`config.mk`:
```
export PLATFORM = ihp-sg13g2
export DESIGN_NAME = snake_move_ctrl
export DESIGN_NICKNAME = d
export VERILOG_FILES = /design/src/rtl/snake_move_ctrl.sv
export SDC_FILE = /design/constraint.sdc
export NUM_CORES = 1
export LEC_CHECK = 0
export ABC_CLOCK_PERIOD_IN_PS = 1100
export BUFFER_PORTS_ARGS = -buffer_cell sg13g2_buf_1
export CORE_MARGIN = 25
export CORE_UTILIZATION = 32
export CTS_CLUSTER_DIAMETER = 150
export DETAILED_ROUTE_END_ITERATION = 7
export SYNTH_ARGS = -nofsm -noshare
export SYNTH_HDL_FRONTEND = slang
export SYNTH_SLANG_ARGS = --single-unit
```
`constraint.sdc`:
```
create_clock -name clk -period 1.1 [get_ports clk]
set_input_delay 0.11 -clock clk [delete_from_list [all_inputs] [get_ports clk]]
set_output_delay 0.11 -clock clk [all_outputs]
set_load 0.02 [all_outputs]
```
`src/rtl/snake_move_ctrl.sv`:
```
// Snake movement controller: latches direction, steps the head once per tick, and
// drives push/pop/clear strobes for the downstream body stack.
module snake_move_ctrl #(
  parameter int unsigned GRID_W   = 40,
  parameter int unsigned GRID_H   = 30,
  parameter int unsigned INIT_LEN = 3,
  parameter int unsigned MAX_LEN  = 255
) (
  input  logic       clk,
  input  logic       reset,
  input  logic       start,
  input  logic       tick,
  input  logic [3:0] btn,
  input  logic       grow,
  output logic [5:0] head_x,
  output logic [4:0] head_y,
  output logic [2:0] dir_code,
  output logic       push,
  output logic       pop,
  output logic       stack_clr,
  output logic [7:0] length,
  output logic       running,
  output logic       game_over
);

  typedef enum logic [1:0] {StIdle, StRun, StOver} state_e;

  localparam logic [2:0] DirUp    = 3'd0;
  localparam logic [2:0] DirDown  = 3'd1;
  localparam logic [2:0] DirLeft  = 3'd2;
  localparam logic [2:0] DirRight = 3'd3;

  localparam logic [5:0] CenterX = 6'(GRID_W / 2);
  localparam logic [4:0] CenterY = 5'(GRID_H / 2);
  localparam logic [5:0] MaxX    = 6'(GRID_W - 1);
  localparam logic [4:0] MaxY    = 5'(GRID_H - 1);
  localparam logic [7:0] InitLen = 8'(INIT_LEN);
  localparam logic [7:0] MaxLen  = 8'(MAX_LEN);

  state_e     state_q, state_d;
  logic [5:0] head_x_q, head_x_d;
  logic [4:0] head_y_q, head_y_d;
  logic [2:0] dir_q, dir_d;
  logic [2:0] pend_q, pend_d;
  logic [7:0] len_q, len_d;
  logic       grow_pend_q, grow_pend_d;
  logic       push_q, push_d;
  logic       pop_q, pop_d;
  logic       pop_sched_q, pop_sched_d;
  logic       mv2_q, mv2_d;
  logic       clr_q, clr_d;

  logic       busy;
  logic [2:0] btn_dir;
  logic       collide;
  logic       growing;

  always_ff @(posedge clk) begin
    if (reset) begin
      state_q     <= StIdle;
      head_x_q    <= CenterX;
      head_y_q    <= CenterY;
      dir_q       <= DirRight;
      pend_q      <= DirRight;
      len_q       <= InitLen;
      grow_pend_q <= 1'b0;
      push_q      <= 1'b0;
      pop_q       <= 1'b0;
      pop_sched_q <= 1'b0;
      mv2_q       <= 1'b0;
      clr_q       <= 1'b0;
    end else begin
      state_q     <= state_d;
      head_x_q    <= head_x_d;
      head_y_q    <= head_y_d;
      dir_q       <= dir_d;
      pend_q      <= pend_d;
      len_q       <= len_d;
      grow_pend_q <= grow_pend_d;
      push_q      <= push_d;
      pop_q       <= pop_d;
      pop_sched_q <= pop_sched_d;
      mv2_q       <= mv2_d;
      clr_q       <= clr_d;
    end
  end

  // Ticks are dropped for the two cycles following an accepted move.
  assign busy = push_q | mv2_q;

  always_comb begin
    btn_dir = DirRight;
    if (btn[3])      btn_dir = DirUp;
    else if (btn[2]) btn_dir = DirDown;
    else if (btn[1]) btn_dir = DirLeft;
  end

  always_comb begin
    unique case (pend_q)
      DirUp:   collide = (head_y_q == 5'd0);
      DirDown: collide = (head_y_q == MaxY);
      DirLeft: collide = (head_x_q == 6'd0);
      default: collide = (head_x_q == MaxX);
    endcase
  end

  always_comb begin
    state_d     = state_q;
    head_x_d    = head_x_q;
    head_y_d    = head_y_q;
    dir_d       = dir_q;
    pend_d      = pend_q;
    len_d       = len_q;
    grow_pend_d = grow_pend_q;
    push_d      = 1'b0;
    pop_d       = 1'b0;
    pop_sched_d = pop_sched_q;
    mv2_d       = 1'b0;
    clr_d       = 1'b0;
    growing     = grow_pend_q | grow;
    unique case (state_q)
      StRun: begin
        // Reversal check is against the committed direction, not the pending one.
        if ((btn != 4'd0) && (btn_dir != (dir_q ^ 3'd1))) pend_d = btn_dir;
        if (grow) grow_pend_d = 1'b1;
        mv2_d = push_q;
        pop_d = push_q & pop_sched_q;
        if (tick && !busy) begin
          if (collide) begin
            state_d = StOver;
          end else begin
            unique case (pend_q)
              DirUp:   head_y_d = head_y_q - 5'd1;
              DirDown: head_y_d = head_y_q + 5'd1;
              DirLeft: head_x_d = head_x_q - 6'd1;
              default: head_x_d = head_x_q + 6'd1;
            endcase
            dir_d       = pend_q;
            push_d      = 1'b1;
            grow_pend_d = 1'b0;
            if (growing && (len_q != MaxLen)) begin
              len_d       = len_q + 8'd1;
              pop_sched_d = 1'b0;
            end else begin
              pop_sched_d = 1'b1;
            end
          end
        end
      end
      default: begin
        if (start) begin
          state_d     = StRun;
          head_x_d    = CenterX;
          head_y_d    = CenterY;
          dir_d       = DirRight;
          pend_d      = DirRight;
          len_d       = InitLen;
          grow_pend_d = 1'b0;
          pop_sched_d = 1'b0;
          clr_d       = 1'b1;
        end
      end
    endcase
  end

  always_comb begin
    head_x    = head_x_q;
    head_y    = head_y_q;
    dir_code  = dir_q;
    push      = push_q;
    pop       = pop_q;
    stack_clr = clr_q;
    length    = len_q;
    running   = (state_q == StRun);
    game_over = (state_q == StOver);
  end

endmodule

```
[Word-level counts from Yosys, hierarchy flattened]
Index checks and enable logic that the tools add are counted.
Storage, ports and cells
  flip-flop bits (word level): 33
  word-level logic and storage cells: 97
  bits of input ports: 9
Operators by class
  reduce and logical (&&, ||, !) cells: 19
  equal/unequal tests: 15
  add/sub/neg operators: 5
  mux-type cells: 40
  bitwise logic cells: 6
Operator list (number)
  $mux W8: 5
  $mux W6: 4
  $mux W5: 4
  $mux W3: 6
  $mux W1: 12
  $mux W2: 6
  $pmux W6 S2: 1
  $reduce_and A4 Y1: 3
  $pmux W5 S2: 1
  $add A8 B1 Y8 const B: 1
  $ne A2 B1 Y1 const B: 4
  $ne A8 B8 Y1 const B: 1
  $add A6 B1 Y6 const B: 1
  $eq A6 B6 Y1 const B: 1
  $logic_not A6 Y1: 1
  $reduce_and A3 Y1: 2
  $reduce_or A2 Y1: 3
  $sub A6 B1 Y6 const B: 1
  $add A5 B1 Y5 const B: 1
  $eq A5 B5 Y1 const B: 1
  $logic_not A5 Y1: 1
  $sub A5 B1 Y5 const B: 1
  $ne A2 B2 Y1 const B: 2
  $reduce_bool A4 Y1: 1
  other kinds (16): 21

[Depth between registers and ports, before layout]
Gate-level depths: netlist of the first run.
  depth in word-level cells: 7
  mapped depth: 8
  depth with buffers taken out: 7

[Worst setup path after synthesis of the first run]
Ideal clock, no wire load.
  path kind: flip-flop to flip-flop
  from: register head_x_q[2] (netlist: head_x[2])
  to: register head_x_q[3] (netlist: head_x[3])
  required time: 0.982 ns
  setup time: 0.118 ns
  cell stages (with the launch flop): 8
  arrival time: 1.054 ns
  path slack: -0.072 ns
  path through: dfrbpq_1 nand4_1 or4_1 and4_1 buf_8 and3_1 nor2_2 a21o_1
On the way
  longest elaborated chain between the ends: 5
  elaborated cells on any way between the ends: 11
Ends and longest elaborated chain
  from (decl): line 41  | logic [5:0] head_x_q, head_x_d;
  from (signal assigned): line 61  | head_x_q <= CenterX;
  $add A6 B1 Y6 or $sub A6 B1 Y6 (tied branches): line 136, 135
  $pmux W6 S2: line 132  | unique case (pend_q)
  $mux W6: line 129  | if (collide) begin
  $mux W6: line 128  | if (tick && !busy) begin
  $mux W6: line 121  | unique case (state_q)
Several ways; a longest one is shown, not always the timed one. The select of a mux whose other input is x is not followed.
A chain may end at the register's enable or synchronous reset.

[Final worst setup path of the first run]
  from: register pend_q[1]
  to: register head_x_q[5] (netlist: head_x[5])
On the way
  longest elaborated chain between the ends: 6
  elaborated cells on any way between the ends: 12
Ends and longest elaborated chain
  from (decl): line 44  | logic [2:0] pend_q, pend_d;
  from (signal assigned): line 64  | pend_q <= DirRight;
  from (signal assigned): line 77  | pend_q <= pend_d;
  $eq A3 B1 Y1 or $logic_not A3 Y1 (tied branches): line 99, 132
  $reduce_or A2 Y1 (no line)
  $pmux W6 S2: line 132
  $mux W6: line 129
  $mux W6: line 128
  $mux W6: line 121
Several ways; a longest one is shown, not always the timed one. The select of a mux whose other input is x is not followed.

==> results of run 1 <==
## metal layers
layer	vias up	track usage	routed length, µm
Metal3	19	0.06977	3037
Metal4	2	0	91
Metal2	806	0.1173	4069
Metal5	-	0	41
Metal1	1025	-	-
## report_power, final
part	internal (W)	switching, W
clock network	0.000352	0.000292
registers	0.00150	0.0000132
logic	0.0000799	0.000131
## area by class of cell
type                       instances  area (µm²)
fill                             618        5449
multi-input combinational        166        1684
sequential                        31        1540
timing repair buffer              97       758.4
tie                               32       232.2
clock buffer                      14       166.9
inverter                          12       70.76
clock inverter                     1       5.443
## worst register-to-register path, stage by stage, from the launching register on
cell and delay [ns]:
dfrbpq_2 0.21, nor2b_2 0.09, nand3_1 0.06, and4_2 0.23
nand4_1 0.17, buf_1 0.13, a21oi_1 0.07, a21o_1 0.08
## how the worst max path moves through the flow
stage | startpoint | cells after the start | to
finish | pend_q[1] | 7 | head_x[5]
global route | pend_q[0] | 7 | length[4]
CTS | pend_q[0] | 6 | head_x[5]
detailed placement | pend_q[1] | 6 | head_x[5]
global placement | pend_q[0] | 6 | head_y[3]
floorplan | pend_q[1] | 8 | head_x[1]
## stage by stage
| stage | TNS, ns | area (µm²) | setup slack (ns) | total power (W) | util |
|---|---|---|---|---|---|
| floorplan | -0.2222 | 3522 | -0.02998 | 0.001655 | - |
| global placement | -0.9907 | 4122 | -0.1056 | 0.001729 | 0.4161 |
| detailed placement | -1.810 | 4122 | -0.1286 | 0.001731 | 0.4161 |
| CTS | -0.5380 | 4358 | -0.05443 | 0.002389 | 0.4399 |
| global route | -3.073 | 4458 | -0.1758 | 0.002487 | 0.4500 |
| finish | -0.7526 | 4458 | -0.06021 | 0.002371 | 0.4500 |
## cell families after synthesis
kind of cell	Yosys count	synth area share
compound gates	52	0.1570
xor+xnor	6	0.02654
buf+inv	16	0.03925
flops	31	0.4627
mux	3	0.01658
other cells	2	0.004423
simple gates	105	0.2935
## sequential cells by signal, summed over array words and instances (netlist names), 2 cells and up
register and count:
length 8, head_x 6, head_y 5, dir_code 2, pend_q 2, state_q 2
## cell usage in the layout, fill, tap and decap left out, types with 5 or more instances in the layout
cell	netlist	layout
a21oi_1	25	24
and2_1	9	8
buf_1	2	94
buf_4	0	11
dfrbpq_1	31	19
dfrbpq_2	0	12
inv_1	11	10
nand2_1	16	13
nand3_1	9	9
nand4_1	7	7
nor2_1	27	26
nor2b_1	5	5
nor3_1	8	7
o21ai_1	15	15
or2_1	5	5
tiehi	1	31
xnor2_1	5	5
## what timing repair did
action                                 4_1_cts  5_1_grt
pin swaps                                   14        7
resized for setup                            6       14
setup buffers                                6        3
endpoints found under the hold margin        0        0
setup endpoints to repair                   23       25
==> results by group, run 1 <==
Critical path
  • Reg2reg start: pend_q[1]
  • Critical Path End Type: flip-flop
  • Crit-path cells: nor2b_2, nand3_1, and4_2, nand4_1, buf_1, a21oi_1, a21o_1
  • CP max FO: 6
  • Crit path DAT: ~1.3 ns
  • Register-to-Register Path Depth: 7
  • CP peak stage delay: around 0.23 ns
  • R2r setup slk: -0.06 ns
  • Reg2reg end: head_x[5]
  • Crit path max-delay family: simple AND/OR/NAND/NOR gates
  • CP startpoint kind: flip-flop
  • CP max stage cell: and4_2
  • Crit path buf inv count: 1
  • Setup CP Type: reg2reg
  • Worst EP required: 1.21 ns

Final layout
  • Layout Cells excl Fill: ~350
  • Diode count: 0
  • Synthesis-to-finish area growth: 35.82%
  • Nets@finish: between 300 and 400
  • Layout cell share with drive strength beyond 1: 0.1416

Placement
  • I/O Buffers: 34
  • DP Cell Count: between 300 and 400
  • GP Congestion: around 0.50
  • Detail Placement HPWL: about 5800 µm

Timing
  • Clock Skew: approximately 0.0087 ns
  • Fmax: 0.8619 GHz
  • Min Clock Period, post-route: 1.160 ns
  • Post-layout worst setup margin: -0.06021 ns
  • Fin. max-slew vios: 0
  • Final period utilization: 1.055
  • RSZ-0062 raised after global routing: yes
  • Pins over their fanout limit: 0
  • Min Hold Slack: 0.08811 ns
  • Relative slew slack: 0.9187
  • Worst slew pin tran: between 0.2 and 0.25 ns
  • Endpoints failing setup: 21
  • Fin. Hold Viols: 0

Synth
  • Mean post-synth cell area: approximately 15 µm²
  • Synth warnings: 1
  • Count leader, synth: dfrbpq_1
  • Largest area contributor in the netlist: dfrbpq_1
  • Synth cell types: 35
  • Predominant post-synthesis flop cell: dfrbpq_1
  • #FFs+latches synth: 31
  • Largest cells by area after synthesis: dfrbpq_1 (46%), a21oi_1 (6.9%), nor2_1 (6.0%)
  • Synthesized area: 0.003282 mm²
  • Synth top area share: 0.4627
  • Most frequent cells after synthesis: dfrbpq_1 (31), nor2_1 (27), a21oi_1 (25), nand2_1 (16), o21ai_1 (15)
  • Seq/Total Area, Yosys: 0.4627
  • Syn Inst Count: between 200 and 250

Die
  • Well Taps: 0
  • Initial Util: 0.3313
  • Die Wd: 151.3 µm
  • IO Pins: 36
  • Row count: 26
  • Die height: between 150 and 200 µm
  • Die ar.: approximately 0.023 mm²
  • Core area: between 0.009 and 0.01 mm²

Clock tree
  • Clock Latency Late Sink: about 0.23 ns
  • H-tree Lvls: 3
  • CTS Buf Count: 9
  • CTS tree: done
  • CTS Sinks: 31
  • Root buffer cell: buf_4
  • Clk pin slew, worst setup/hold paths: roughly 0.040 ns
  • Hold buffers post-CTS: 0
  • Clock Tree Buf Depth: 2

Flow run
  • Max Cap Viol: 0

Power
  • Power Dens Cells: roughly 530 mW/mm²
  • Leak: between 300 and 400 nW
  • Max VDD drop: 4.128 mV

Route
  • Starting DRT DRC Count: about 150
  • Final wirelength: roughly 7200 µm
  • Post-DRT Antenna Nets: 0
  • WL/cell: between 20 and 25 µm
  • Detailed Routing Iterations Pass 1: 4
  • Residual DRC count: 0
  • Vias: around 1900
  • Vias per cell: 5.246

Hold path
  • Worst min path class: in2reg
  • Hold Crit Depth: 3
  • Hold Startpoint: grow
  • Worst Hold Path EP: grow_pend_q

Global route
  • Largest net degree at the start of global routing: 9
  • Vias in the first global route: 1952
  • Grt ovf: 0
  • First-pass GRT wire length: 11870 µm
  • All-Layer GR Usage: 0.04542
  • Initial antenna violation count: 0

Outcome
  • Failing checks: setup timing
  • Status: finished, violations left
Note: power is estimated with default switching activity, not from simulation.
==> run 2, diff against run 1 <==
- ABC_CLOCK_PERIOD_IN_PS: 1100 -> 950
- clock period: 1.1 -> 0.95 ns (I/O delays scaled with it)
==> results by group, run 2 (synthesized netlist as in run 1, its figures left out) <==
Outcome
  • Status: finished, violations left
  • Failing checks: setup timing

Die
  • Initial Util: 0.3313 (unchanged)
  • Die height: 151.3 µm (unchanged)
  • Die ar.: 0.02288 mm² (unchanged)
  • Die Wd: 151.3 µm (unchanged)
  • Well Taps: 0 (unchanged)
  • Row count: 26 (unchanged)
  • Core area: 0.009907 mm² (unchanged)
  • IO Pins: 36 (unchanged)

Clock tree
  • H-tree Lvls: 3 (unchanged)
  • CTS Buf Count: 9 (unchanged)
  • Clock Latency Late Sink: 0.22 ns (about the same)
  • CTS Sinks: 31 (unchanged)
  • Hold buffers post-CTS: 0 (unchanged)
  • Root buffer cell: buf_4
  • Clk pin slew, worst setup/hold paths: 0.04 ns (about the same)
  • Clock Tree Buf Depth: 2 (unchanged)
  • CTS tree: done

Critical path
  • Critical Path End Type: flip-flop
  • CP max stage cell: or4_2
  • Crit path buf inv count: 2 (+1)
  • Worst EP required: 1.05 ns (-0.16 ns)
  • CP startpoint kind: flip-flop
  • Crit path max-delay family: simple AND/OR/NAND/NOR gates
  • CP max FO: 3 (-3)
  • Setup CP Type: reg2reg
  • Most frequent CP cell: o21ai_1
  • Crit-path cells: nand2b_2, inv_2, nand3_1, buf_1, or4_2, o21ai_1, o21ai_1
  • CP peak stage delay: 0.29 ns (+0.06 ns)
  • Crit path DAT: 1.31 ns (+0.04 ns)

Power
  • Clock Power Share: 0.273 (about the same)
  • Sequential power share: 0.616 (-0.023)
  • Max VDD drop: 10.36 mV (+150%)
  • Internal Power: 0.002306 W (+19%)
  • Switch share: 0.1909 (+0.007161)
  • Net switching power: 0.0005439 W (+25%)
  • Leak: 341.5 nW (-4.2%)
  • Combinational share of power: 0.111 (+0.022)
  • Power Dens Cells: 602.2 mW/mm² (+13%)

Route
  • Vias per cell: 5.375 (+2.4%)
  • Post-DRT Antenna Nets: 0 (unchanged)
  • Starting DRT DRC Count: 138 (-6.1%)
  • Detailed Routing Iterations Pass 1: 4 (unchanged)
  • Final wirelength: 7825 µm (+8.1%)
  • Vias: 1994 (+7.7%)
  • Residual DRC count: 0 (unchanged)
  • WL/cell: 21.09 µm (+2.8%)

Global route
  • Vias in the first global route: 2025 (+3.7%)
  • Largest net degree at the start of global routing: 9 (unchanged)
  • Initial antenna violation count: 0 (unchanged)
  • All-Layer GR Usage: 0.04712 (+0.001701)
  • Grt ovf: 0 (unchanged)
  • First-pass GRT wire length: 12460 µm (+5.0%)

Final layout
  • Commonest non-fill, non-tap cell in the layout: buf_1
  • Largest register FFs: 8 (unchanged)
  • Most frequent cells in the layout: buf_1 (102), tiehi (31), nor2_1 (25), a21oi_1 (20), dfrbpq_1 (17)
  • Fillers: 619 (+0.16%)
  • Layout cell share with drive strength beyond 1: 0.1860 (+0.04434)
  • Nets@finish: 375 (+4.7%)
  • Synthesis-to-finish area growth: 44.17%
  • Diode count: 0 (unchanged)

Timing
  • Setup_tns: -4.777 ns (-4.024 ns)
  • Fin. Hold Viols: 0 (unchanged)
  • Fin. max-slew vios: 0 (unchanged)
  • Clock Skew: 0.005799 ns (-0.002870 ns)
  • Post-layout worst setup margin: -0.2535 ns (-0.1933 ns)
  • Worst slew pin tran: 0.1888 ns (-0.01511 ns)
  • Min Clock Period, post-route: 1.204 ns (+0.04330 ns)
  • Final period utilization: 1.267 (+0.2121)
  • Relative slew slack: 0.9247 (+0.006028)
  • RSZ-0062 raised after global routing: yes
  • Min Hold Slack: 0.08934 ns (+0.001229 ns)
  • Endpoints failing setup: 27 (+29%)
  • Fmax: 0.8309 GHz (-3.6%)
  • Pins over their fanout limit: 0 (unchanged)

Placement
  • Detail Placement HPWL: 5967 µm (+3.5%)
  • Place WS: -0.2935 ns (-0.1649 ns)
  • I/O Buffers: 34 (unchanged)
  • GP Congestion: 0.5037 (+1.7%)

Hold path
  • Worst min path class: in2reg

Flow run
  • Max Cap Viol: 0 (unchanged)
[run 2: cell types whose count changed in the layout (fill, tap and decap cells not counted), sizes merged]
| cell | previous run | this run |
|---|---|---|
| buf | 111 | 129 |
[run 2: path summary, 6_finish.rpt]
path | endpoint | slack (ns) | depth (start not counted) | from
worst max-delay path | head_y[3] | -0.25 | 7 | state_q[1]
worst min-delay path | grow_pend_q | 0.09 | 3 | grow
worst max register to register | head_y[3] | -0.25 | 7 | state_q[1]
worst min register to register | pop | 0.28 | 1 | pop_sched_q
[run 2: timing repair]
item                       in CTS  in global routing
pin swaps                      18                 11
setup buffers                  11                  4
resized for setup              18                 25
setup endpoints to repair      28                 29
[run 2: layout make-up]
cell class	count	area, µm²	area share
Clock buffer	15	174.2	0.03681
Inverter	12	70.76	0.01495
Clock inverter	1	5.443	0.001150
Timing Repair Buffer	114	992.5	0.2097
Multi-Input combinational cell	166	1713	0.3620
Sequential cell	31	1544	0.3263
Tie cell	32	232.2	0.04908
[run 2: power groups by stage]
stage               Combinational (W)  Sequential, W  Clock (W)
global route                 0.000348        0.00176   0.000868
detailed placement           0.000244        0.00177          0
CTS                          0.000262        0.00175   0.000797
floorplan                    0.000132        0.00179          0
finish                       0.000317        0.00176   0.000778
global placement             0.000242        0.00177          0
[run 2: metal layers]
layer   GRT usage  wire length [µm]  vias to the layer above
Metal5          0                 0                        -
Metal4   0.002917               279                        0
Metal2     0.1171              4290                      877
Metal3    0.07367              3256                       51
Metal1          -                 -                     1066
[run 2: per-stage QoR]
| stage | utilization | std cells | power (W) | cell area (µm²) |
|---|---|---|---|---|
| floorplan | - | 245 | 0.001917 | 3527 |
| global placement | 0.4264 | 343 | 0.002013 | 4224 |
| detailed placement | 0.4264 | 343 | 0.002017 | 4224 |
| CTS | 0.4593 | 369 | 0.002812 | 4551 |
| global route | 0.4777 | 371 | 0.002971 | 4732 |
| finish | 0.4777 | 371 | 0.002850 | 4732 |
[run 2: worst min-delay path: cells and delay by family]
| family | cells | cell delay [ns] |
|---|---|---|
| AND/OR/NAND/NOR | 1 | 0.04 |
| buffers and inverters | 1 | 0.06 |
| AO/OA/AOI/OAI | 1 | 0.09 |
==> run 3, diff against run 2 <==
- CTS_CLUSTER_SIZE: unset -> 6
- PLACE_DENSITY_LB_ADDON: unset -> 0.12
==> results by group, run 3 (synthesized netlist as in run 1, its figures left out) <==
Outcome
  • Status: finished, violations left
  • Failing checks: setup timing

Timing
  • Min Hold Slack: 0.09226 ns (+0.002919 ns)
  • Fin. Hold Viols: 0 (unchanged)
  • Clock Skew: 0.01004 ns (+0.004243 ns)
  • Endpoints failing setup: 27 (unchanged)
  • Fin. max-slew vios: 0 (unchanged)
  • Min Clock Period, post-route: 1.184 ns (-0.01916 ns)
  • Setup_tns: -4.410 ns (+0.3672 ns)
  • Relative slew slack: 0.9180 (-0.006666)
  • Worst slew pin tran: 0.2055 ns (+0.01672 ns)
  • Post-layout worst setup margin: -0.2344 ns (+0.01916 ns)
  • Fmax: 0.8443 GHz (+1.6%)
  • Pins over their fanout limit: 0 (unchanged)
  • RSZ-0062 raised after global routing: yes
  • Final period utilization: 1.247 (-0.02017)

Power
  • Sequential power share: 0.616 (about the same)
  • Internal Power: 0.002296 W (-0.41%)
  • Leak: 332.7 nW (-2.6%)
  • Power Dens Cells: 585.3 mW/mm² (-2.8%)
  • Switch share: 0.1935 (+0.002607)
  • Net switching power: 0.0005509 W (+1.3%)
  • Clock Power Share: 0.274 (about the same)
  • Max VDD drop: 5.413 mV (-48%)
  • Overall Power: 0.002847 W (about the same)
  • Combinational share of power: 0.110 (about the same)

Global route
  • All-Layer GR Usage: 0.04886 (+0.001744)
  • Grt ovf: 0 (unchanged)
  • Initial antenna violation count: 0 (unchanged)
  • Vias in the first global route: 2005 (-0.99%)
  • First-pass GRT wire length: 12670 µm (+1.7%)
  • Largest net degree at the start of global routing: 9 (unchanged)

Clock tree
  • Clock Latency Late Sink: 0.23 ns (about the same)
  • H-tree Lvls: 3 (unchanged)
  • Clk pin slew, worst setup/hold paths: 0.04 ns (about the same)
  • CTS Buf Count: 9 (unchanged)
  • Hold buffers post-CTS: 0 (unchanged)
  • Root buffer cell: buf_4
  • CTS tree: done
  • CTS Sinks: 31 (unchanged)
  • Clock Tree Buf Depth: 2 (unchanged)

Placement
  • DP Cell Count: 346 (+0.87%)
  • I/O Buffers: 34 (unchanged)
  • Detail Placement HPWL: 6215 µm (+4.2%)
  • Dpl cell area: 0.004242 mm² (+0.43%)
  • GP Congestion: 0.4626 (-8.2%)

Critical path
  • Reg2reg start: state_q[1]
  • Worst EP required: 1.06 ns (about the same)
  • CP endpoint: head_y[1]
  • CP max FO: 3 (unchanged)
  • Register-to-Register Path Depth: 10 (+3)
  • Crit path DAT: 1.29 ns (-0.02 ns)
  • Reg2reg end: head_y[1]
  • R2r setup slk: -0.23 ns (+0.02 ns)
  • Critical Path End Type: flip-flop
  • CP startpoint kind: flip-flop
  • CP Launch Point: state_q[1]
  • Setup CP Type: reg2reg

Final layout
  • Diode count: 0 (unchanged)
  • Commonest non-fill, non-tap cell in the layout: buf_1
  • Layout Cells excl Fill: 379 (+2.2%)
  • Nets@finish: 383 (+2.1%)
  • Synthesis-to-finish area growth: 48.20%
  • Fin area: 0.004864 mm² (+2.8%)
  • Layout cell share with drive strength beyond 1: 0.2216 (+0.03565)
  • Most frequent cells in the layout: buf_1 (107), tiehi (31), nor2_1 (21), dfrbpq_1 (19), o21ai_1 (15)
  • Largest register FFs: 8 (unchanged)

Route
  • Vias per cell: 5.079 (-5.5%)
  • WL/cell: 21.34 µm (+1.2%)
  • Residual DRC count: 0 (unchanged)
  • Vias: 1925 (-3.5%)
  • Final wirelength: 8088 µm (+3.4%)
  • Post-DRT Antenna Nets: 0 (unchanged)
  • Starting DRT DRC Count: 97 (-30%)
  • Detailed Routing Iterations Pass 1: 4 (unchanged)

Die
  • Well Taps: 0 (unchanged)
  • Die height: 151.3 µm (unchanged)
  • IO Pins: 36 (unchanged)
  • Initial Util: 0.3313 (unchanged)
  • Die Wd: 151.3 µm (unchanged)
  • Core area: 0.009907 mm² (unchanged)
  • Row count: 26 (unchanged)
  • Die ar.: 0.02288 mm² (unchanged)

Hold path
  • Worst min path class: in2reg

Flow run
  • Max Cap Viol: 0 (unchanged)
==> run 3: cell count changes in the layout (fill, tap and decap cells not counted), sizes merged <==
cell  change
buf       +8
==> run 3: through the flow <==
stage          utilization  worst slack, ns
3_5_place_dp        0.4282          -0.2871
5_1_grt             0.4910          -0.3107
3_3_place_gp        0.4282          -0.2430
2_1_floorplan            -          -0.1800
6_report            0.4910          -0.2344
4_1_cts             0.4767          -0.2114
==> run 3: repair_timing <==
item | 4_1_cts | 5_1_grt
pin swaps | 24 | 10
setup buffers | 16 | 7
setup endpoints to repair | 29 | 31
gates resized for setup | 34 | 25
==> run 3: layout make-up <==
class	count	area, µm²
clock inverters	1	5.443
repair buffers	122	1061
multi-input cells	166	1776
tie cells	32	232.2
clock buffers	15	174.2
flip-flops and latches	31	1540
fillers	631	5042
inverters	12	74.39
==> run 3: worst min path at each step <==
stage,start,depth (start not counted),to
finish,grow,3,grow_pend_q
global route,grow,3,grow_pend_q
CTS,grow,3,grow_pend_q
detailed placement,pop_sched_q,1,pop
global placement,pop_sched_q,1,pop
floorplan,tick,2,push
==> run 3: power by group through the flow <==
stage | logic, W | registers, W | clock network, W
after detailed placement | 0.000247 | 0.00177 | 0
after global placement | 0.000248 | 0.00177 | 0
after global routing | 0.000347 | 0.00175 | 0.000874
after CTS | 0.000295 | 0.00175 | 0.000807
final | 0.000313 | 0.00175 | 0.000781
after floorplan | 0.000132 | 0.00179 | 0
==> run 3: layer usage <==
layer	up-vias	GRT usage	wire length (µm)
Metal1	1073	-	-
Metal2	833	0.1215	4413
Metal3	19	0.07802	3562
Metal4	0	0.0007779	112
Metal5	-	0	0
==> run 3: worst max-delay path: stages, from the launching register on <==
cell	delay (ns)
dfrbpq_1	0.18
nand2b_2	0.14
inv_2	0.05
nand3_1	0.14
buf_1	0.11
buf_1	0.07
nor2_2	0.07
nand2_2	0.06
buf_2	0.09
nor3_2	0.11
a21oi_2	0.05
